This run uses the IHP SG13G2 PDK with a modified .lib file. The gates' delay, capacitance and power values were changed, so the results differ from those of the original IHP SG13G2. The other PDK files (.lef, .gds, wire RC) are unchanged.

===== config.mk =====
export PLATFORM = ihp-sg13g2
export DESIGN_NAME = serial_port_ctrl
export DESIGN_NICKNAME = d
export VERILOG_FILES = /design/src/rtl/serial_port_ctrl.sv
export SDC_FILE = /design/constraint.sdc
export NUM_CORES = 1
export LEC_CHECK = 0
export BUFFER_PORTS_ARGS = -buffer_cell sg13g2_buf_4
export CAP_MARGIN = 20
export CORE_UTILIZATION = 40
export CTS_BUF_LIST = sg13g2_buf_8
export CTS_CLUSTER_SIZE = 5
export DETAILED_ROUTE_END_ITERATION = 10
export LIB_FILES = /design/modified/sg13g2_stdcell_typ_1p20V_25C.lib
export PLACE_DENSITY = 0.65
export SKIP_CTS_REPAIR_TIMING = 1
export SLEW_MARGIN = 20
export SYNTH_ARGS = -nofsm -noshare
export SYNTH_HDL_FRONTEND = slang
export SYNTH_SLANG_ARGS = --single-unit

===== constraint.sdc =====
create_clock -name clk -period 1.9 [get_ports clk]
set_clock_uncertainty 0.2 [all_clocks]
set_input_delay 0.38 -clock clk [delete_from_list [all_inputs] [get_ports clk]]
set_output_delay 0.38 -clock clk [all_outputs]
set_load 0.005 [all_outputs]

===== src/rtl/serial_port_ctrl.sv =====
// Frame-level controller for the serial-to-port demux: parses start/port/length/payload
// and produces the per-bit datapath strobes plus frame bookkeeping registers.
//
// state  | meaning
// IDLE   | waiting for a start bit (serIn=0 on a clkEn edge)
// PORT   | shifting PORT_W port-number bits, MSB first
// LEN    | shifting LEN_W length bits, MSB first; loads remaining-bit count
// DATA   | payload bits, one per clkEn, until remain reaches zero
// DONE   | one-clock completion pulse, then back to IDLE
module serial_port_ctrl #(
   parameter int PORT_W = 2,
   parameter int LEN_W  = 4
) (
   input  logic              clk,
   input  logic              rst,
   input  logic              clkEn,
   input  logic              serIn,
   output logic              shEn,
   output logic              shEnD,
   output logic              ldCntD,
   output logic              cntD,
   output logic              serOutValid,
   output logic              Done,
   output logic [PORT_W-1:0] portNum,
   output logic [LEN_W-1:0]  dataLen,
   output logic              busy
);

   localparam int CNT_MAX = (PORT_W > LEN_W) ? PORT_W : LEN_W;
   localparam int CNT_W   = $clog2(CNT_MAX + 1);

   typedef enum logic [2:0] {
      S_IDLE,
      S_PORT,
      S_LEN,
      S_DATA,
      S_DONE
   } state_t;

   state_t              state, state_nxt;
   logic [CNT_W-1:0]    bit_cnt, bit_cnt_nxt;
   logic [LEN_W-1:0]    remain, remain_nxt;
   logic [PORT_W-1:0]   port_nxt, port_shift;
   logic [LEN_W-1:0]    len_nxt, len_shift;

   // Shift-in values; the top bit of the concatenation falls off.
   assign port_shift = PORT_W'({portNum, serIn});
   assign len_shift  = LEN_W'({dataLen, serIn});

   always_ff @(posedge clk) begin
      if (rst) begin
         state   <= S_IDLE;
         bit_cnt <= '0;
         remain  <= '0;
         portNum <= '0;
         dataLen <= '0;
      end else begin
         state   <= state_nxt;
         bit_cnt <= bit_cnt_nxt;
         remain  <= remain_nxt;
         portNum <= port_nxt;
         dataLen <= len_nxt;
      end
   end

   always_comb begin
      state_nxt   = state;
      bit_cnt_nxt = bit_cnt;
      remain_nxt  = remain;
      port_nxt    = portNum;
      len_nxt     = dataLen;
      shEn        = 1'b0;
      shEnD       = 1'b0;
      ldCntD      = 1'b0;
      cntD        = 1'b0;
      serOutValid = 1'b0;
      Done        = 1'b0;
      case (state)
         S_IDLE: begin
            if (clkEn && !serIn) begin
               state_nxt   = S_PORT;
               bit_cnt_nxt = '0;
            end
         end
         S_PORT: begin
            if (clkEn) begin
               shEn        = 1'b1;
               port_nxt    = port_shift;
               bit_cnt_nxt = bit_cnt + CNT_W'(1);
               if (bit_cnt == CNT_W'(PORT_W - 1)) begin
                  state_nxt   = S_LEN;
                  bit_cnt_nxt = '0;
               end
            end
         end
         S_LEN: begin
            if (clkEn) begin
               shEnD       = 1'b1;
               len_nxt     = len_shift;
               bit_cnt_nxt = bit_cnt + CNT_W'(1);
               if (bit_cnt == CNT_W'(LEN_W - 1)) begin
                  // Length decided on the last bit itself so payload starts next tick.
                  ldCntD      = 1'b1;
                  remain_nxt  = len_shift;
                  bit_cnt_nxt = '0;
                  state_nxt   = (len_shift == '0) ? S_DONE : S_DATA;
               end
            end
         end
         S_DATA: begin
            if (clkEn) begin
               serOutValid = 1'b1;
               cntD        = 1'b1;
               remain_nxt  = remain - LEN_W'(1);
               if (remain == LEN_W'(1)) state_nxt = S_DONE;
            end
         end
         S_DONE: begin
            Done      = 1'b1;
            state_nxt = S_IDLE;
         end
         default: state_nxt = S_IDLE;
      endcase
   end

   assign busy = (state != S_IDLE);

endmodule


===== ihp-sg13g2_excerpts/config.mk =====
# Some lines of ihp-sg13g2/config.mk
# The design's config.mk overrides what is set with ?=.
export DONT_USE_CELLS += \
sg13g2_lgcp_1 \
sg13g2_sighold \
sg13g2_slgcp_1 \
sg13g2_dfrbp_2
export IO_PLACER_V ?= Metal2
export IO_PLACER_H ?= Metal3
export CORE_MARGIN ?= 17.5
export PLACE_DENSITY ?= 0.65
export MIN_ROUTING_LAYER    ?= Metal2
export MAX_ROUTING_LAYER    ?= Metal5

===== ihp-sg13g2_excerpts/tech.lef =====
# Some lines of ihp-sg13g2/lef/sg13g2_tech.lef
LAYER Metal2
  TYPE ROUTING ;
  DIRECTION VERTICAL ;
  PITCH 0.48 ;
  WIDTH 0.20 ;
END Metal2
LAYER Metal3
  TYPE ROUTING ;
  DIRECTION HORIZONTAL ;
  PITCH 0.42 ;
  WIDTH 0.20 ;
END Metal3
LAYER Metal4
  TYPE ROUTING ;
  DIRECTION VERTICAL ;
  PITCH 0.48 ;
  WIDTH 0.20 ;
END Metal4
LAYER Metal5
  TYPE ROUTING ;
  DIRECTION HORIZONTAL ;
  PITCH 0.42 ;
  WIDTH 0.20 ;
END Metal5
# Some lines of ihp-sg13g2/lef/sg13g2_stdcell.lef
SITE CoreSite
  CLASS CORE ;
  SIZE 0.48 BY 3.78 ;
END CoreSite

===== ihp-sg13g2_excerpts/setRC.tcl =====
# Some lines of ihp-sg13g2/setRC.tcl
# kohm/um and pF/um, for estimates until the routed wires are extracted.
set_layer_rc -layer Metal2 -resistance 2.53519E-03 -capacitance 1.69121E-04
set_layer_rc -layer Metal3 -resistance 1.54329E-03 -capacitance 1.82832E-04
set_layer_rc -layer Metal4 -resistance 6.31424E-04 -capacitance 1.66454E-04
set_layer_rc -layer Metal5 -resistance 6.84051E-04 -capacitance 8.57431E-05
set_wire_rc -signal -resistance 2.07259E-03 -capacitance 1.73072E-04
set_wire_rc -clock -resistance 2.48603E-03 -capacitance 1.44812E-04

===== ihp-sg13g2_excerpts/modified/cells.lib =====
/* modified .lib: these are not the original PDK's values */
/* An excerpt, not the whole library; the values are the modified ones that the flow read. Cells:
   for some kinds of gate, the type with the most total area after synthesis of the first run. It
   also covers part of the worst setup path after layout of the first run. Delay tables are given
   for some arcs of that path, cut to the rows and columns near its slews and loads. The other
   tables are samples, cut to their first index points. Everything else is left out. */
/* /design/modified/sg13g2_stdcell_typ_1p20V_25C.lib (modified) */
library (sg13g2_stdcell_typ_1p20V_25C) {
  delay_model : table_lookup;
  capacitive_load_unit (1,pf);
  leakage_power_unit : "1pW";
  time_unit : "1ns";
  voltage_unit : "1V";
  input_threshold_pct_fall : 50;
  input_threshold_pct_rise : 50;
  nom_voltage : 1.2;
  output_threshold_pct_fall : 50;
  output_threshold_pct_rise : 50;
  slew_lower_threshold_pct_fall : 20;
  slew_lower_threshold_pct_rise : 20;
  slew_upper_threshold_pct_fall : 80;
  slew_upper_threshold_pct_rise : 80;
  power_lut_template (POWER_7x7ds1) {
    variable_1 : input_transition_time;
    variable_2 : total_output_net_capacitance;
  }
  lu_table_template (TIMING_DELAY_7x7ds1) {
    variable_1 : input_net_transition;
    variable_2 : total_output_net_capacitance;
  }
  power_lut_template (passive_POWER_7x1ds1) {
    variable_1 : input_transition_time;
  }
  cell (sg13g2_a21oi_1) {
    area : 9.072;
    cell_leakage_power : 75.5548;
    pin (Y) {
      direction : "output";
      function : "!((A1*A2)+B1)";
      max_capacitance : 0.3;
      timing () {
        related_pin : "A1";
        timing_sense : negative_unate;
        timing_type : combinational;
        cell_rise (TIMING_DELAY_7x7ds1) {
          index_1 ("0.0186, 0.0966, 0.174");
          index_2 ("0.001, 0.0234, 0.039");
          values ( \
            "0.064267, 0.244823, 0.368168", \
            "0.0995275, 0.289292, 0.413218", \
            "0.118829, 0.326679, 0.452182" \
          );
        }
      }
      internal_power () {
        related_pin : "B1";
        rise_power (POWER_7x7ds1) {
          index_1 ("0.0186, 0.0966, 0.174");
          index_2 ("0.001, 0.0234");
          values ( \
            "0.00233707, 0.00280336", \
            "0.00227512, 0.00254401", \
            "0.0024356, 0.00246423" \
          );
        }
      }
    }
    pin (A1) {
      direction : "input";
      capacitance : 0.00256183;
      rise_capacitance : 0.00253803;
      fall_capacitance : 0.00258563;
    }
    pin (A2) {
      direction : "input";
      capacitance : 0.00259207;
      rise_capacitance : 0.00263145;
      fall_capacitance : 0.00255269;
    }
    pin (B1) {
      direction : "input";
      capacitance : 0.00244655;
      rise_capacitance : 0.00250648;
      fall_capacitance : 0.00238662;
    }
  }
  cell (sg13g2_and2_1) {
    area : 9.072;
    cell_leakage_power : 93.5748;
    pin (X) {
      direction : "output";
      function : "(A*B)";
      max_capacitance : 0.3;
      timing () {
        related_pin : "A";
        timing_sense : positive_unate;
        timing_type : combinational;
        cell_rise (TIMING_DELAY_7x7ds1) {
          index_1 ("0.0186, 0.0966");
          index_2 ("0.001, 0.0234, 0.039");
          values ( \
            "0.053038, 0.108066, 0.143028", \
            "0.0787898, 0.134596, 0.169498" \
          );
        }
      }
    }
    pin (A) {
      direction : "input";
      capacitance : 0.00261884;
      rise_capacitance : 0.0026207;
      fall_capacitance : 0.00261696;
    }
    pin (B) {
      direction : "input";
      capacitance : 0.0026122;
      rise_capacitance : 0.00266718;
      fall_capacitance : 0.00255722;
    }
  }
  cell (sg13g2_buf_1) {
    area : 7.2576;
    cell_leakage_power : 121.349;
    pin (X) {
      direction : "output";
      function : "A";
      max_capacitance : 0.3;
    }
    pin (A) {
      direction : "input";
      capacitance : 0.00212759;
      rise_capacitance : 0.00215517;
      fall_capacitance : 0.00210001;
    }
  }
  cell (sg13g2_buf_4) {
    area : 14.5152;
    pin (X) {
      direction : "output";
      function : "A";
      max_capacitance : 1.2;
      timing () {
        related_pin : "A";
        timing_sense : positive_unate;
        timing_type : combinational;
        cell_rise (TIMING_DELAY_7x7ds1) {
          index_1 ("0.0186, 0.0966, 0.174, 0.3294");
          index_2 ("0.001, 0.0936");
          values ( \
            "0.058816, 0.121572", \
            "0.0934265, 0.157164", \
            "0.117917, 0.183707", \
            "0.154393, 0.224637" \
          );
        }
      }
    }
    pin (A) {
      direction : "input";
      capacitance : 0.00348002;
      rise_capacitance : 0.00362765;
      fall_capacitance : 0.0033324;
    }
  }
  cell (sg13g2_dfrbpq_1) {
    area : 48.9888;
    cell_leakage_power : 439.044;
    pin (Q) {
      direction : "output";
      function : "IQ";
      max_capacitance : 0.3;
      timing () {
        related_pin : "CLK";
        timing_sense : non_unate;
        timing_type : rising_edge;
        cell_rise (TIMING_DELAY_7x7ds1) {
          index_1 ("0.0186, 0.0966");
          index_2 ("0.001, 0.0234");
          values ( \
            "0.151623, 0.214909", \
            "0.188067, 0.251911" \
          );
        }
      }
    }
    pin (CLK) {
      direction : "input";
      capacitance : 0.00290816;
      rise_capacitance : 0.00311782;
      fall_capacitance : 0.00266357;
      internal_power () {
        rise_power (passive_POWER_7x1ds1) {
          index_1 ("0.0186, 0.0966");
          values ( \
            "0.0170121, 0.0164172" \
          );
        }
      }
    }
    pin (D) {
      direction : "input";
      capacitance : 0.0014906;
      rise_capacitance : 0.00148001;
      fall_capacitance : 0.00150121;
    }
    pin (RESET_B) {
      direction : "input";
      capacitance : 0.00534099;
      rise_capacitance : 0.00535142;
      fall_capacitance : 0.0053323;
    }
    ff (IQ,IQN) {
      clear : "RESET_B'";
      clocked_on : "CLK";
      next_state : "D";
    }
  }
  cell (sg13g2_inv_1) {
    area : 5.4432;
    cell_leakage_power : 69.3035;
    pin (Y) {
      direction : "output";
      function : "!(A)";
      max_capacitance : 0.3;
      timing () {
        related_pin : "A";
        timing_sense : negative_unate;
        timing_type : combinational;
        cell_rise (TIMING_DELAY_7x7ds1) {
          index_1 ("0.0186, 0.0966");
          index_2 ("0.001, 0.0234, 0.039");
          values ( \
            "0.0205647, 0.0848969, 0.128137", \
            "0.0398334, 0.127379, 0.172342" \
          );
        }
      }
    }
    pin (A) {
      direction : "input";
      capacitance : 0.00226529;
      rise_capacitance : 0.00230617;
      fall_capacitance : 0.00222441;
    }
  }
  cell (sg13g2_nand2_1) {
    area : 7.2576;
    cell_leakage_power : 61.7467;
    pin (Y) {
      direction : "output";
      function : "!(A*B)";
      max_capacitance : 0.3;
    }
    pin (A) {
      direction : "input";
      capacitance : 0.00245304;
      rise_capacitance : 0.00248849;
      fall_capacitance : 0.00241759;
    }
    pin (B) {
      direction : "input";
      capacitance : 0.0025314;
      rise_capacitance : 0.00263163;
      fall_capacitance : 0.00243117;
    }
  }
  cell (sg13g2_nand2_2) {
    area : 10.8864;
    pin (Y) {
      direction : "output";
      function : "!(A*B)";
      max_capacitance : 0.6;
      timing () {
        related_pin : "B";
        timing_sense : negative_unate;
        timing_type : combinational;
        cell_fall (TIMING_DELAY_7x7ds1) {
          index_1 ("0.0186, 0.0966, 0.174");
          index_2 ("0.001, 0.0468");
          values ( \
            "0.0325336, 0.129189", \
            "0.0556348, 0.165048", \
            "0.0686045, 0.195652" \
          );
        }
      }
    }
    pin (A) {
      direction : "input";
      capacitance : 0.00475288;
      rise_capacitance : 0.00483159;
      fall_capacitance : 0.00467418;
    }
    pin (B) {
      direction : "input";
      capacitance : 0.00485616;
      rise_capacitance : 0.00505946;
      fall_capacitance : 0.00465286;
    }
  }
  cell (sg13g2_nor2b_2) {
    area : 12.7008;
    pin (Y) {
      direction : "output";
      function : "!(A+!B_N)";
      max_capacitance : 0.6;
      timing () {
        related_pin : "B_N";
        timing_sense : positive_unate;
        timing_type : combinational;
        cell_rise (TIMING_DELAY_7x7ds1) {
          index_1 ("0.0186, 0.0966");
          index_2 ("0.001, 0.0468");
          values ( \
            "0.108409, 0.295295", \
            "0.160886, 0.347935" \
          );
        }
      }
    }
    pin (A) {
      direction : "input";
      capacitance : 0.00453732;
      rise_capacitance : 0.00466238;
      fall_capacitance : 0.00441226;
    }
    pin (B_N) {
      direction : "input";
      capacitance : 0.00214438;
      rise_capacitance : 0.00218002;
      fall_capacitance : 0.00210874;
    }
  }
  cell (sg13g2_nor3_1) {
    area : 9.072;
    cell_leakage_power : 59.903;
    pin (Y) {
      direction : "output";
      function : "!(A+B+C)";
      max_capacitance : 0.3;
      timing () {
        related_pin : "B";
        timing_sense : negative_unate;
        timing_type : combinational;
        cell_rise (TIMING_DELAY_7x7ds1) {
          index_1 ("0.0186, 0.0966, 0.174");
          index_2 ("0.001, 0.0234, 0.039");
          values ( \
            "0.0984337, 0.372828, 0.561562", \
            "0.133146, 0.412474, 0.601716", \
            "0.155144, 0.448684, 0.638037" \
          );
        }
      }
    }
    pin (A) {
      direction : "input";
      capacitance : 0.00240878;
      rise_capacitance : 0.0023761;
      fall_capacitance : 0.00244146;
    }
    pin (B) {
      direction : "input";
      capacitance : 0.00241781;
      rise_capacitance : 0.00241012;
      fall_capacitance : 0.0024255;
    }
    pin (C) {
      direction : "input";
      capacitance : 0.00231901;
      rise_capacitance : 0.00238094;
      fall_capacitance : 0.00225707;
    }
  }
  cell (sg13g2_o21ai_1) {
    area : 9.072;
    cell_leakage_power : 110.177;
    pin (Y) {
      direction : "output";
      function : "!((A1+A2)*B1)";
      max_capacitance : 0.3;
      timing () {
        related_pin : "A1";
        timing_sense : negative_unate;
        timing_type : combinational;
        cell_rise (TIMING_DELAY_7x7ds1) {
          index_1 ("0.0186, 0.0966, 0.174");
          index_2 ("0.001, 0.0234");
          values ( \
            "0.0768677, 0.257171", \
            "0.109651, 0.294437", \
            "0.130967, 0.32633" \
          );
        }
      }
      internal_power () {
        related_pin : "B1";
        rise_power (POWER_7x7ds1) {
          index_1 ("0.0186, 0.0966, 0.174");
          index_2 ("0.001, 0.0234");
          values ( \
            "0.00264099, 0.00344187", \
            "0.00240182, 0.0030738", \
            "0.00263305, 0.00284822" \
          );
        }
      }
    }
    pin (A1) {
      direction : "input";
      capacitance : 0.00380985;
      rise_capacitance : 0.00391452;
      fall_capacitance : 0.00370518;
    }
    pin (A2) {
      direction : "input";
      capacitance : 0.00377488;
      rise_capacitance : 0.00398612;
      fall_capacitance : 0.00356364;
    }
    pin (B1) {
      direction : "input";
      capacitance : 0.00362688;
      rise_capacitance : 0.00372857;
      fall_capacitance : 0.00352519;
    }
  }
  cell (sg13g2_or4_1) {
    area : 14.5152;
    cell_leakage_power : 86.8763;
    pin (X) {
      direction : "output";
      function : "(A+B+C+D)";
      max_capacitance : 0.3;
      timing () {
        related_pin : "A";
        timing_sense : positive_unate;
        timing_type : combinational;
        cell_rise (TIMING_DELAY_7x7ds1) {
          index_1 ("0.0186, 0.0966, 0.174");
          index_2 ("0.001, 0.0234, 0.039");
          values ( \
            "0.058093, 0.117984, 0.155983", \
            "0.0951418, 0.154901, 0.192913", \
            "0.120743, 0.181565, 0.219438" \
          );
        }
      }
    }
    pin (A) {
      direction : "input";
      capacitance : 0.00227731;
      rise_capacitance : 0.0022889;
      fall_capacitance : 0.00226572;
    }
    pin (B) {
      direction : "input";
      capacitance : 0.00219749;
      rise_capacitance : 0.00222838;
      fall_capacitance : 0.00216661;
    }
    pin (C) {
      direction : "input";
      capacitance : 0.00216866;
      rise_capacitance : 0.00221353;
      fall_capacitance : 0.00212381;
    }
    pin (D) {
      direction : "input";
      capacitance : 0.00209642;
      rise_capacitance : 0.00218818;
      fall_capacitance : 0.00200465;
    }
  }
  cell (sg13g2_tiehi) {
    area : 7.2576;
    cell_leakage_power : 40.0656;
    pin (L_HI) {
      direction : "output";
      function : "1";
    }
  }
  cell (sg13g2_xnor2_1) {
    area : 14.5152;
    cell_leakage_power : 185.029;
    pin (Y) {
      direction : "output";
      function : "!(A^B)";
      max_capacitance : 0.3;
      timing () {
        related_pin : "A";
        timing_sense : non_unate;
        timing_type : combinational;
        cell_rise (TIMING_DELAY_7x7ds1) {
          index_1 ("0.0186, 0.0966, 0.174");
          index_2 ("0.001, 0.0234, 0.039");
          values ( \
            "0.0625555, 0.214377, 0.317799", \
            "0.0942285, 0.25137, 0.355211", \
            "0.113904, 0.283322, 0.388059" \
          );
        }
      }
    }
    pin (A) {
      direction : "input";
      capacitance : 0.00652128;
      rise_capacitance : 0.00655978;
      fall_capacitance : 0.00648278;
    }
    pin (B) {
      direction : "input";
      capacitance : 0.00590244;
      rise_capacitance : 0.00592715;
      fall_capacitance : 0.00587773;
    }
  }
}

The following results are with the modified .lib, not the original.
# After elaboration in Yosys (flattened, before gate mapping)
# Index checks and enable logic that the tools add are counted.
[word_totals]
inputBits = 4
ff_bits = 16
output_inout_bits = 13
[classes]
eq_ne = 14
mux = 27
n_addsub = 2
reduce_logical = 12
[ops]
columns = ["operator", "count"]
rows = [
  ["two-way mux 3 bit", 13],
  ["inequality test 2 bit (second input constant)", 7],
  ["two-way mux 4 bit", 3],
  ["case mux 3 bit (4 select lines)", 1],
  ["equality test 3 x 2 -> 1 bit (second input constant)", 3],
  ["case mux 3 bit (3 select lines)", 1],
  ["two-way mux 1 bit", 8],
  ["case mux 4 bit (2 select lines)", 1],
  ["AND reduction 4 bit", 2],
  ["AND reduction 7 bit", 1],
  ["equality test 3 x 1 -> 1 bit (second input constant)", 2],
  ["nonzero test 3 bit", 2],
  ["equality test 4 x 1 -> 1 bit (second input constant)", 1],
  ["zero test 4 bit", 1],
  ["AND reduction 2 bit", 2],
  ["subtractor 4 x 1 -> 4 bit (second input constant)", 1],
  ["adder 3 x 1 -> 3 bit (second input constant)", 1],
  ["equality test 3 bit (second input constant)", 1],
  ["zero test 3 bit", 1],
  ["nonzero test 2 bit", 1],
  ["logical AND 1 bit", 1],
  ["zero test 1 bit", 1],
]

# Longest topological paths before layout
# Gate-level depths: netlist of the first run.
[logic_depth]
ltp_word = 5
depth_mapped = 6
ltp_nobuf = 5

# Least setup slack after synthesis of the first run
# Ideal clock, no wire load.
[synth_timing]
path_kind = "input to output"
startpoint = "input clkEn"
endpoint = "output ldCntD"
n_path_buf = 0
required_ps = 1320
slack_ps = 487
arrival_ps = 833
path_stages = 3
cell_sequence = "nor2b_2 -> nand2_2 -> nor3_1"
[synth_via]
elab_chain_cells = 2
[synth_rtl]
columns = ["item", "line", "text"]
rows = [
  ["from (decl)", "16", "input logic clkEn,"],
  ["two-way mux 1 bit", "97", "if (clkEn) begin"],
  ["two-way mux 1 bit", "78", "case (state)"],
  ["to (decl)", "20", "output logic ldCntD,"],
]
# No other way between the ends.

# Worst setup path after layout of the first run
# Ends and elaborated chain as after synthesis.

# Cells and area after synthesis of the first run, for the excerpt's cell types
[synth_cells_by_type]
columns = ["lib_cell", "count", "area_um2"]
rows = [
  ["dfrbpq_1", 16, 783.8],
  ["a21oi_1", 17, 154.2],
  ["o21ai_1", 16, 145.2],
  ["nand2_1", 12, 87.1],
  ["nor3_1", 9, 81.6],
  ["inv_1", 7, 38.1],
  ["buf_1", 4, 29.0],
  ["and2_1", 3, 27.2],
  ["nor2b_2", 2, 25.4],
  ["or4_1", 1, 14.5],
  ["xnor2_1", 1, 14.5],
  ["nand2_2", 1, 10.9],
  ["tiehi", 1, 7.3],
  ["other types (17)", 38, 390.1],
  ["total", 128, 1808.9],
]

# Slew, load and delay along the final worst setup path of the first run
# Loads are pin plus wire capacitance. Wire resistance can move a delay away from a plain table lookup.
[layout_launch]
path_kind = "input to output"
input_arrival_ns = 0.3800
[layout_arcs]
columns = ["lib_cell", "pins", "edges", "wire_delay_in_ns", "input_slew_ns", "load_cap_pF", "arc_delay_ns"]
rows = [
  ["buf_4", "A -> X", "rise -> rise", 0.0000, 0.0001, 0.0262, 0.0675],
  ["nor2b_2", "B_N -> Y", "rise -> rise", 0.0002, 0.0339, 0.0198, 0.1954],
  ["nand2_2", "B -> Y", "rise -> fall", 0.0003, 0.1364, 0.0261, 0.1271],
  ["nor3_1", "B -> Y", "fall -> rise", 0.0004, 0.1031, 0.0047, 0.1812],
  ["buf_4", "A -> X", "rise -> rise", 0.0000, 0.1751, 0.0072, 0.1226],
]
[layout_capture]
arrival_ns = 1.0748
required_ns = 1.3200
slack_ns = 0.2452

The following results are with the modified .lib, not the original.
==> results of run 1 <==
critical path, stage by stage:
cell and delay [ns]:
buf_4 0.07, nor2b_2 0.20, nand2_2 0.13, nor3_1 0.18, buf_4 0.12
per-layer routing:
layer / vias up / GRT usage [%] / part of all wire (%)
Metal5: - / 0 / 0.17
Metal4: 2 / 0.375 / 5.2
Metal3: 45 / 7.47 / 41
Metal2: 444 / 14.4 / 53
Metal1: 515 / - / -
cell type report:
type | instances | area, µm² | area share, %
flip-flops and latches | 16 | 784 | 34.6
multi-input cells | 97 | 911 | 40.2
repair buffers | 24 | 290 | 12.8
tie cells | 16 | 116 | 5.13
inverters | 8 | 45.4 | 2.00
clock buffers | 5 | 118 | 5.21
cells in the final DEF (no fill, tap or decap), types with 2 or more instances in the layout:
master	count
buf_8	5
and2_1	3
nor3_1	9
buf_1	8
nor2b_2	2
a21oi_1	17
nand3_1	3
buf_4	16
nor2_1	7
o21ai_1	16
nor4_1	3
nand4_1	2
inv_1	7
tiehi	16
nand2_1	12
nand2b_1	6
dfrbpq_1	16
nor2b_1	5
nand3b_1	2
cell families after synthesis:
logic type	Yosys count	share of synthesized area [%]
AOI/OAI and AO/OA	35	18.0
DFF	16	43.3
xor gates and xnor gates	1	0.802
and+or+nand+nor	61	31.6
buffers and inverters	14	5.92
other	1	0.401
state kept, by name, indices dropped and copies added (netlist names):
name / cells
bit_cnt: 3
state: 3
remain: 4
portNum: 2
dataLen: 4
Yosys cell counts, types with 2 or more instances:
| library cell | instances |
|---|---|
| nor4_1 | 3 |
| o21ai_1 | 16 |
| a21oi_1 | 17 |
| nand4_1 | 2 |
| inv_1 | 7 |
| dfrbpq_1 | 16 |
| nand2b_1 | 6 |
| nor3_1 | 9 |
| nor2b_2 | 2 |
| and2_1 | 3 |
| nand3_1 | 3 |
| nand2_1 | 12 |
| nor2_1 | 7 |
| nand3b_1 | 2 |
| buf_1 | 4 |
| nor2b_1 | 5 |
power by group through the flow:
stage	combinational [mW]	clock (mW)	sequential [mW]
4_1_cts	0.0626	0.404	0.715
3_3_place_gp	0.0614	0	0.720
3_5_place_dp	0.0621	0	0.720
6_report	0.0631	0.397	0.715
2_1_floorplan	0.0404	0	0.718
5_1_grt	0.0695	0.421	0.716
through the flow:
step | instances | power (mW) | cell area, µm² | util, %
after floorplan | 143 | 0.758 | 1920 | -
after global placement | 161 | 0.781 | 2150 | 50.1
after detailed placement | 161 | 0.782 | 2150 | 50.1
after CTS | 166 | 1.18 | 2260 | 52.8
after global routing | 166 | 1.21 | 2260 | 52.8
final | 166 | 1.18 | 2260 | 52.8
worst max path at each step:
stage | from | to | slack, ns | cells past startpoint
floorplan | clkEn | ldCntD | 0.49 | 3
global placement | clkEn | ldCntD | 0.27 | 5
detailed placement | clkEn | ldCntD | 0.25 | 5
CTS | clkEn | ldCntD | 0.24 | 5
global route | clkEn | ldCntD | 0.16 | 5
finish | clkEn | ldCntD | 0.25 | 5
==> run_results.csv, run 1 <==
group,metric,value,unit
status,status,"completed",
global_route,overflow,0,
synth,avgSynthCellArea,14.1,µm²
worst_hold_path,hp-class,"register to register",
sta,fin_crit,1.65,ns
clock_tree,clockRootBuffer,"buf_8",
clock_tree,cts_tree,"done",
synth,synth_top_area_share,43.3,%
sta,slew_headroom,88.3,%
synth,synth_cell_type_count,30,
critical_path,crit_fanout,7,
sta,slew_violations,0,
placed_design,dp_hpwl,2810,µm
global_route,antenna_found_initial,0,
die,pin_count,17,
sta,post-route-period-util,87.1,%
final_layout,finalNetCount,172,
critical_path,r2r_cells,6,
synth,yosysWarnings,1,
global_route,grt_usage,5.31,%
routing,wl_per_cell,21.6,µm
synth,ys.flop_type,"dfrbpq_1",
synth,synth-seq-cells,16,
placed_design,gp_congestion,0.485,
placed_design,pre_cts_slack,0.246,ns
power,power_frac_seq,60.9,%
sta,rsz0062_at_grt,"false",
clock_tree,htreeDepth,2,
critical_path,critPathArrivalTime,1.07,ns
synth,yosys-top-cells-area,"dfrbpq_1, a21oi_1, o21ai_1",
global_route,grt_pass1_vias,988,
routing,drc,0,
routing,ant_nets,0,
sta,setup_tns,0,ns
die,tap_cells,0,
global_route,grt_max_degree,9,
power,peakVddDrop,4040,µV
die,core-area,0.00429,mm²
critical_path,setup.worst_path.start_class,"primary input",
sta,fin_ws,0.245,ns
power,combPwrFrac,5.4,%
routing,wl_metal3,1490,µm
worst_hold_path,hp-start,"portNum[0]",
clock_tree,clock_sinks,16,
final_layout,fillCellCount,256,
critical_path,worst_ep_required_time,1.32,ns
placed_design,port_buffers,16,
power,powerDensity,519,mW/mm²
critical_path,reg2reg_from,"state[0]",
die,die_w,102,µm
routing,dr.pass1.iters,4,
synth,netlist_area,0.00181,mm²
clock_tree,clkLatencyLatePin,0.11,ns
routing,wl_metal2,1910,µm
clock_tree,cts_buffer_depth,2,
sta,fmax,0.604,GHz
power,p_int,1.05,mW
power,leakage,99.4,nW
sta,report.final.hold_viol_count,0,
synth,synth_largest_area_cell,"dfrbpq_1",
final_layout,drive_gt1_share,16.3,%
routing,drtIter0Drc,72,
critical_path,rr_endpoint,"remain[2]",
sta,tightest_slew,0.294,ns
routing,wl_metal4,186,µm
die,dieArea,0.0105,mm²
synth,postSynthCellCount,128,
final_layout,syn_to_final_growth,25.2,%
routing,dr_total_vias,1006,
routing,vias_per_cell,6.06,
routing,drt-total-wl,3590,µm
synth,ys_seq_area_share,43.3,%
worst_hold_path,hold_end,"portNum[1]",
die,num_rows,17,
sta,setup_viol,0,
sta,hold_ws,0.131,ns
worst_hold_path,holdPathStages,2,
power,swShare,10.8,%
job,cap_viol_max_count,0,
critical_path,regToRegSetupSlack,0.45,ns
clock_tree,cts_buffers,5,
sta,drv_fanout,0,
global_route,grt_pass1_wl,6000,µm
die,initial_utilization,42.2,%
power,clkPwrFrac,33.7,%
clock_tree,clkTransAtPathRegs,0.02,ns
critical_path,critPathKind,"primary input to primary output",
power,p_sw,0.126,mW
critical_path,cp-end-kind,"primary output",
final_layout,n_antenna_cell,0,
die,die_y,102,µm
Note: power is estimated with default switching activity, not from simulation.
==> run 2, diff against run 1 <==
--- a/config.mk
+++ b/config.mk
@@ -11,2 +11,3 @@
 export CTS_BUF_LIST = sg13g2_buf_8
+export CTS_CLUSTER_DIAMETER = 120
 export CTS_CLUSTER_SIZE = 5
--- a/constraint.sdc
+++ b/constraint.sdc
@@ -4,2 +4,2 @@
 set_output_delay 0.38 -clock clk [all_outputs]
-set_load 0.005 [all_outputs]
+set_load 0.01 [all_outputs]
The following results are with the modified .lib, not the original.
==> run 2 against run 1 <==
Effect of this change: fmax grew 1.9%; routed wire length increased by 0.22%; via count fell by 1.7%; sequential share of layout area fell by 0.11 points; clock-buffer cell count is the same; non-clock buffer count grew 1; hold slack worse by 0.0033 ns; final area rose by 0.32%; utilization increased by 0.17 points; largest power group unchanged.
==> run_results.csv, run 2 (synthesis gave the netlist of run 1 again) <==
group,metric,value,unit
status,status,"completed",
final_layout,drive_gt1_share,16.2,%
routing,wl_metal4,117,µm
routing,wl_per_cell,21.5,µm
routing,ant_nets,0,
critical_path,crit_fanout,7,
critical_path,slowest_delay,0.19,ns
die,pin_count,17,
routing,wl_metal3,1550,µm
sta,post-route-period-util,85.5,%
sta,slew_violations,0,
critical_path,critPathKind,"primary input to primary output",
power,power_frac_seq,60.9,%
power,leakage,101,nW
critical_path,setup.worst_path.start_class,"primary input",
global_route,grt_util_metal2,14.2,%
clock_tree,clkTransAtPathRegs,0.02,ns
clock_tree,cts_buffer_depth,2,
critical_path,rr_endpoint,"remain[3]",
routing,dr.pass1.iters,4,
global_route,grt_pass1_wl,6030,µm
final_layout,layout_commonest_cell,"a21oi_1",
global_route,antenna_found_initial,0,
routing,dr_total_vias,989,
global_route,grt_pass1_vias,979,
die,num_rows,17,
power,finalPower,1.18,mW
global_route,grt_use_metal3,7.88,%
critical_path,startpoint,"clkEn",
power,clkPwrFrac,33.7,%
final_layout,final_cell_mix,"a21oi_1, o21ai_1, dfrbpq_1, tiehi, buf_4",
routing,drtIter0Drc,52,
power,powerDensity,518,mW/mm²
sta,setup_tns,0,ns
critical_path,crit_end,"ldCntD",
clock_tree,clkLatencyLatePin,0.11,ns
sta,fin_ws,0.275,ns
placed_design,dp_hpwl,2820,µm
critical_path,r2r_cells,6,
placed_design,pre_cts_slack,0.265,ns
power,p_int,1.05,mW
critical_path,cp-end-kind,"primary output",
final_layout,syn_to_final_growth,25.6,%
die,die_w,102,µm
die,die_y,102,µm
global_route,grt_max_degree,9,
final_layout,finalNetCount,173,
sta,report.final.hold_viol_count,0,
critical_path,cpMaxStageDelayCell,"nor2b_2",
die,tap_cells,0,
power,combPwrFrac,5.4,%
sta,rsz0062_at_grt,"false",
routing,drc,0,
die,initial_utilization,42.2,%
global_route,metal4_usage,0.141,%
sta,setup_viol,0,
clock_tree,cts_tree,"done",
sta,fin_crit,1.62,ns
job,cap_viol_max_count,0,
sta,fmax,0.616,GHz
sta,hold_ws,0.127,ns
sta,slew_headroom,87.7,%
global_route,grt_usage,5.32,%
critical_path,critPathArrivalTime,1.04,ns
final_layout,reg_top3,"dataLen x4, remain x4",
die,core-area,0.00429,mm²
global_route,overflow,0,
critical_path,crit_path_cell_trace,"buf_4, nor2b_2, nand2_2, nor3_1, buf_4",
die,dieArea,0.0105,mm²
final_layout,n_antenna_cell,0,
critical_path,reg2reg_from,"state[0]",
clock_tree,clockRootBuffer,"buf_8",
sta,drv_fanout,0,
clock_tree,cts_buffers,5,
critical_path,regToRegSetupSlack,0.44,ns
routing,drt-total-wl,3590,µm
power,swShare,10.8,%
global_route,grt.busiest_layer,"Metal2",
clock_tree,htreeDepth,2,
critical_path,cp_common_cell,"buf_4",
power,peakVddDrop,4260,µV
worst_hold_path,holdPathStages,2,
critical_path,worst_ep_required_time,1.32,ns
clock_tree,clock_sinks,16,
routing,wl_metal2,1920,µm
placed_design,gp_congestion,0.486,
final_layout,stdcell_count,167,
routing,vias_per_cell,5.92,
worst_hold_path,hp-class,"register to register",
power,p_sw,0.127,mW
sta,tightest_slew,0.309,ns
placed_design,dp_cells,162,
placed_design,port_buffers,16,
==> run 2: cell types whose count changed in the layout (fill, tap and decap cells not counted), sizes merged <==
cell / previous run / this run
buf: 29 / 30
==> run 2: worst min-delay path by stage <==
stage                 end       start  slack, ns
2_1_floorplan   remain[3]   remain[3]       0.09
3_3_place_gp   portNum[1]  portNum[1]       0.11
3_5_place_dp    remain[3]   remain[3]       0.13
4_1_cts         remain[3]   remain[3]       0.13
5_1_grt        portNum[1]  portNum[1]       0.16
6_report       portNum[1]  portNum[0]       0.13
==> run 2: through the flow <==
| step | instance area, µm² | util [%] |
|---|---|---|
| final | 2270 | 53.0 |
| after floorplan | 1920 | - |
| after detailed placement | 2150 | 50.2 |
| after global routing | 2270 | 53.0 |
| after global placement | 2150 | 50.2 |
| after CTS | 2270 | 53.0 |
==> run 2: final cells by class <==
class	count	area [µm²]
Fill cell	256	2020
Multi-Input combinational cell	97	911
Sequential cell	16	784
Timing Repair Buffer	25	298
Clock buffer	5	118
Tie cell	16	116
Inverter	8	45.4
==> run 2: critical path, delay by kind of cell <==
| kind | cells | cell delay [ns] |
|---|---|---|
| and+or+nand+nor | 3 | 0.48 |
| buffers and inverters | 2 | 0.20 |
==> run 2: power groups by stage <==
stage               clock (mW)  combinational, mW  sequential (mW)
floorplan                    0             0.0410            0.718
global route             0.422             0.0700            0.716
CTS                      0.406             0.0628            0.716
global placement             0             0.0622            0.720
detailed placement           0             0.0626            0.720
finish                   0.396             0.0638            0.716
==> run 2: routing by layer <==
| metal | vias to the layer above | share of wire [%] |
|---|---|---|
| Metal3 | 23 | 43 |
| Metal5 | - | 0 |
| Metal4 | 0 | 3.3 |
| Metal2 | 447 | 54 |
| Metal1 | 519 | - |
==> run 3, diff against run 2 <==
BUFFER_PORTS_ARGS = unset   (was -buffer_cell sg13g2_buf_4)
DONT_BUFFER_PORTS = 1   (was unset)
PLACE_DENSITY = 0.61   (was 0.65)
The following results are with the modified .lib, not the original.
==> run 3 against run 2 <==
Effect of this change: register-to-register slack improved by 0.07 ns; clock power about the same; non-clock buffer count decreased by 17; clock-buffer cell count unchanged; final area decreased by 11%; setup slack improved by 0.097 ns; hold slack about the same; total power decreased by 1.8%; sequential power about the same; highest routed layer unchanged.
==> run_results.csv, run 3 (synthesis gave the netlist of run 1 again) <==
group,metric,value,unit
sta,fin_ws,0.372,ns
sta,fmax,0.655,GHz
clock_tree,cts_tree,"done",
routing,vias_per_cell,6.29,
routing,drtIter0Drc,93,
placed_design,gp_congestion,0.487,
global_route,grt_pass1_vias,923,
sta,slew_violations,0,
final_layout,drive_gt1_share,7.33,%
sta,tightest_slew,0.394,ns
placed_design,port_buffers,0,
power,peakVddDrop,3910,µV
die,die_y,102,µm
placed_design,postPlaceCellArea,0.00191,mm²
final_layout,final_area,0.00203,mm²
critical_path,worst_ep_required_time,1.32,ns
status,status,"completed",
routing,wl_metal2,1800,µm
clock_tree,clock_sinks,16,
global_route,grt_pass1_wl,5750,µm
global_route,overflow,0,
routing,wl_metal4,82,µm
global_route,antenna_found_initial,0,
critical_path,setup.worst_path.start_class,"primary input",
routing,drt-total-wl,3350,µm
power,finalPower,1.15,mW
final_layout,reg_top3,"dataLen x4, remain x4",
die,tap_cells,0,
routing,dr_total_vias,944,
power,leakage,105,nW
critical_path,crit_path_cell_trace,"nor2b_2, nand2_2, buf_1, nor2_2",
global_route,grt_usage,5.09,%
sta,post-route-period-util,80.4,%
sta,setup_viol,0,
sta,rsz0062_at_grt,"false",
critical_path,path_buf_inv,1,
critical_path,crit_fanout,8,
die,pin_count,17,
clock_tree,cts_buffer_depth,2,
sta,drv_fanout,0,
critical_path,critical-path-top-delay-family,"simple AND/OR/NAND/NOR gates",
final_layout,syn_to_final_growth,12.3,%
die,initial_utilization,42.2,%
clock_tree,cts_buffers,5,
placed_design,pre_cts_slack,0.363,ns
critical_path,slowest_delay,0.20,ns
clock_tree,clkTransAtPathRegs,0.02,ns
routing,wl_per_cell,22.3,µm
routing,wl_metal3,1460,µm
clock_tree,clkLatencyLatePin,0.11,ns
final_layout,n_antenna_cell,0,
global_route,grt_max_degree,16,
sta,slew_headroom,84.3,%
placed_design,dp_hpwl,2590,µm
sta,report.final.hold_viol_count,0,
worst_hold_path,hp-class,"register to register",
final_layout,finalNetCount,156,
final_layout,layout_commonest_cell,"a21oi_1",
final_layout,final_cell_mix,"a21oi_1, o21ai_1, dfrbpq_1, tiehi, nand2_1",
job,cap_viol_max_count,0,
die,num_rows,17,
clock_tree,clockRootBuffer,"buf_8",
critical_path,critPathArrivalTime,0.95,ns
power,powerDensity,568,mW/mm²
sta,setup_tns,0,ns
critical_path,cpMaxStageDelayCell,"nor2_2",
die,core-area,0.00429,mm²
sta,fin_crit,1.53,ns
die,die_w,102,µm
routing,ant_nets,0,
routing,dr.pass1.iters,4,
die,dieArea,0.0105,mm²
critical_path,cp-end-kind,"primary output",
critical_path,critPathKind,"primary input to primary output",
routing,drc,0,
clock_tree,htreeDepth,2,
[run 3: cell types whose count changed in the layout (fill, tap and decap cells not counted), sizes merged]
cell | previous run | this run
buf | 30 | 13
[run 3: through the flow]
stage / utilization, % / hold slack (ns) / cells
finish: 47.4 / 0.127 / 150
global route: 47.4 / 0.134 / 150
CTS: 47.4 / 0.130 / 150
detailed placement: 44.6 / 0.123 / 145
global placement: 44.6 / 0.116 / 145
floorplan: - / 0.0918 / 143
[run 3: cell type report]
cell class | instances | area (µm²)
flip-flops and latches | 16 | 784
repair buffers | 8 | 58.1
clock buffers | 5 | 118
tie cells | 16 | 116
multi-input cells | 97 | 911
inverters | 8 | 45.4
fillers | 270 | 2260
[run 3: power breakdown]
group | total (mW) | internal [mW] | switching, mW
logic | 0.0458 | 0.0211 | 0.0247
registers | 0.716 | 0.712 | 0.00367
clock network | 0.393 | 0.303 | 0.0893
[run 3: per-layer routing]
metal | global-route usage [%] | vias up | share of wire, %
Metal3 | 8.02 | 19 | 44
Metal1 | - | 486 | -
Metal5 | 0 | - | 0
Metal2 | 12.9 | 439 | 54
Metal4 | 0.141 | 0 | 2.4
[run 3: worst paths after layout]
path | startpoint | endpoint | slack, ns | cells after the start
worst min-delay path | remain[3] | remain[3] | 0.13 | 2
worst max-delay path | clkEn | shEnD | 0.37 | 4
worst max register to register | bit_cnt[0] | remain[3] | 0.51 | 5
worst min register to register | remain[3] | remain[3] | 0.13 | 2
[run 3: worst register-to-register path, stage delays in order, from the launching register on]
cell and delay [ns]:
dfrbpq_1 0.21, nand3b_1 0.23, nand2_1 0.10, nor2b_2 0.22, o21ai_1 0.09, a221oi_1 0.20
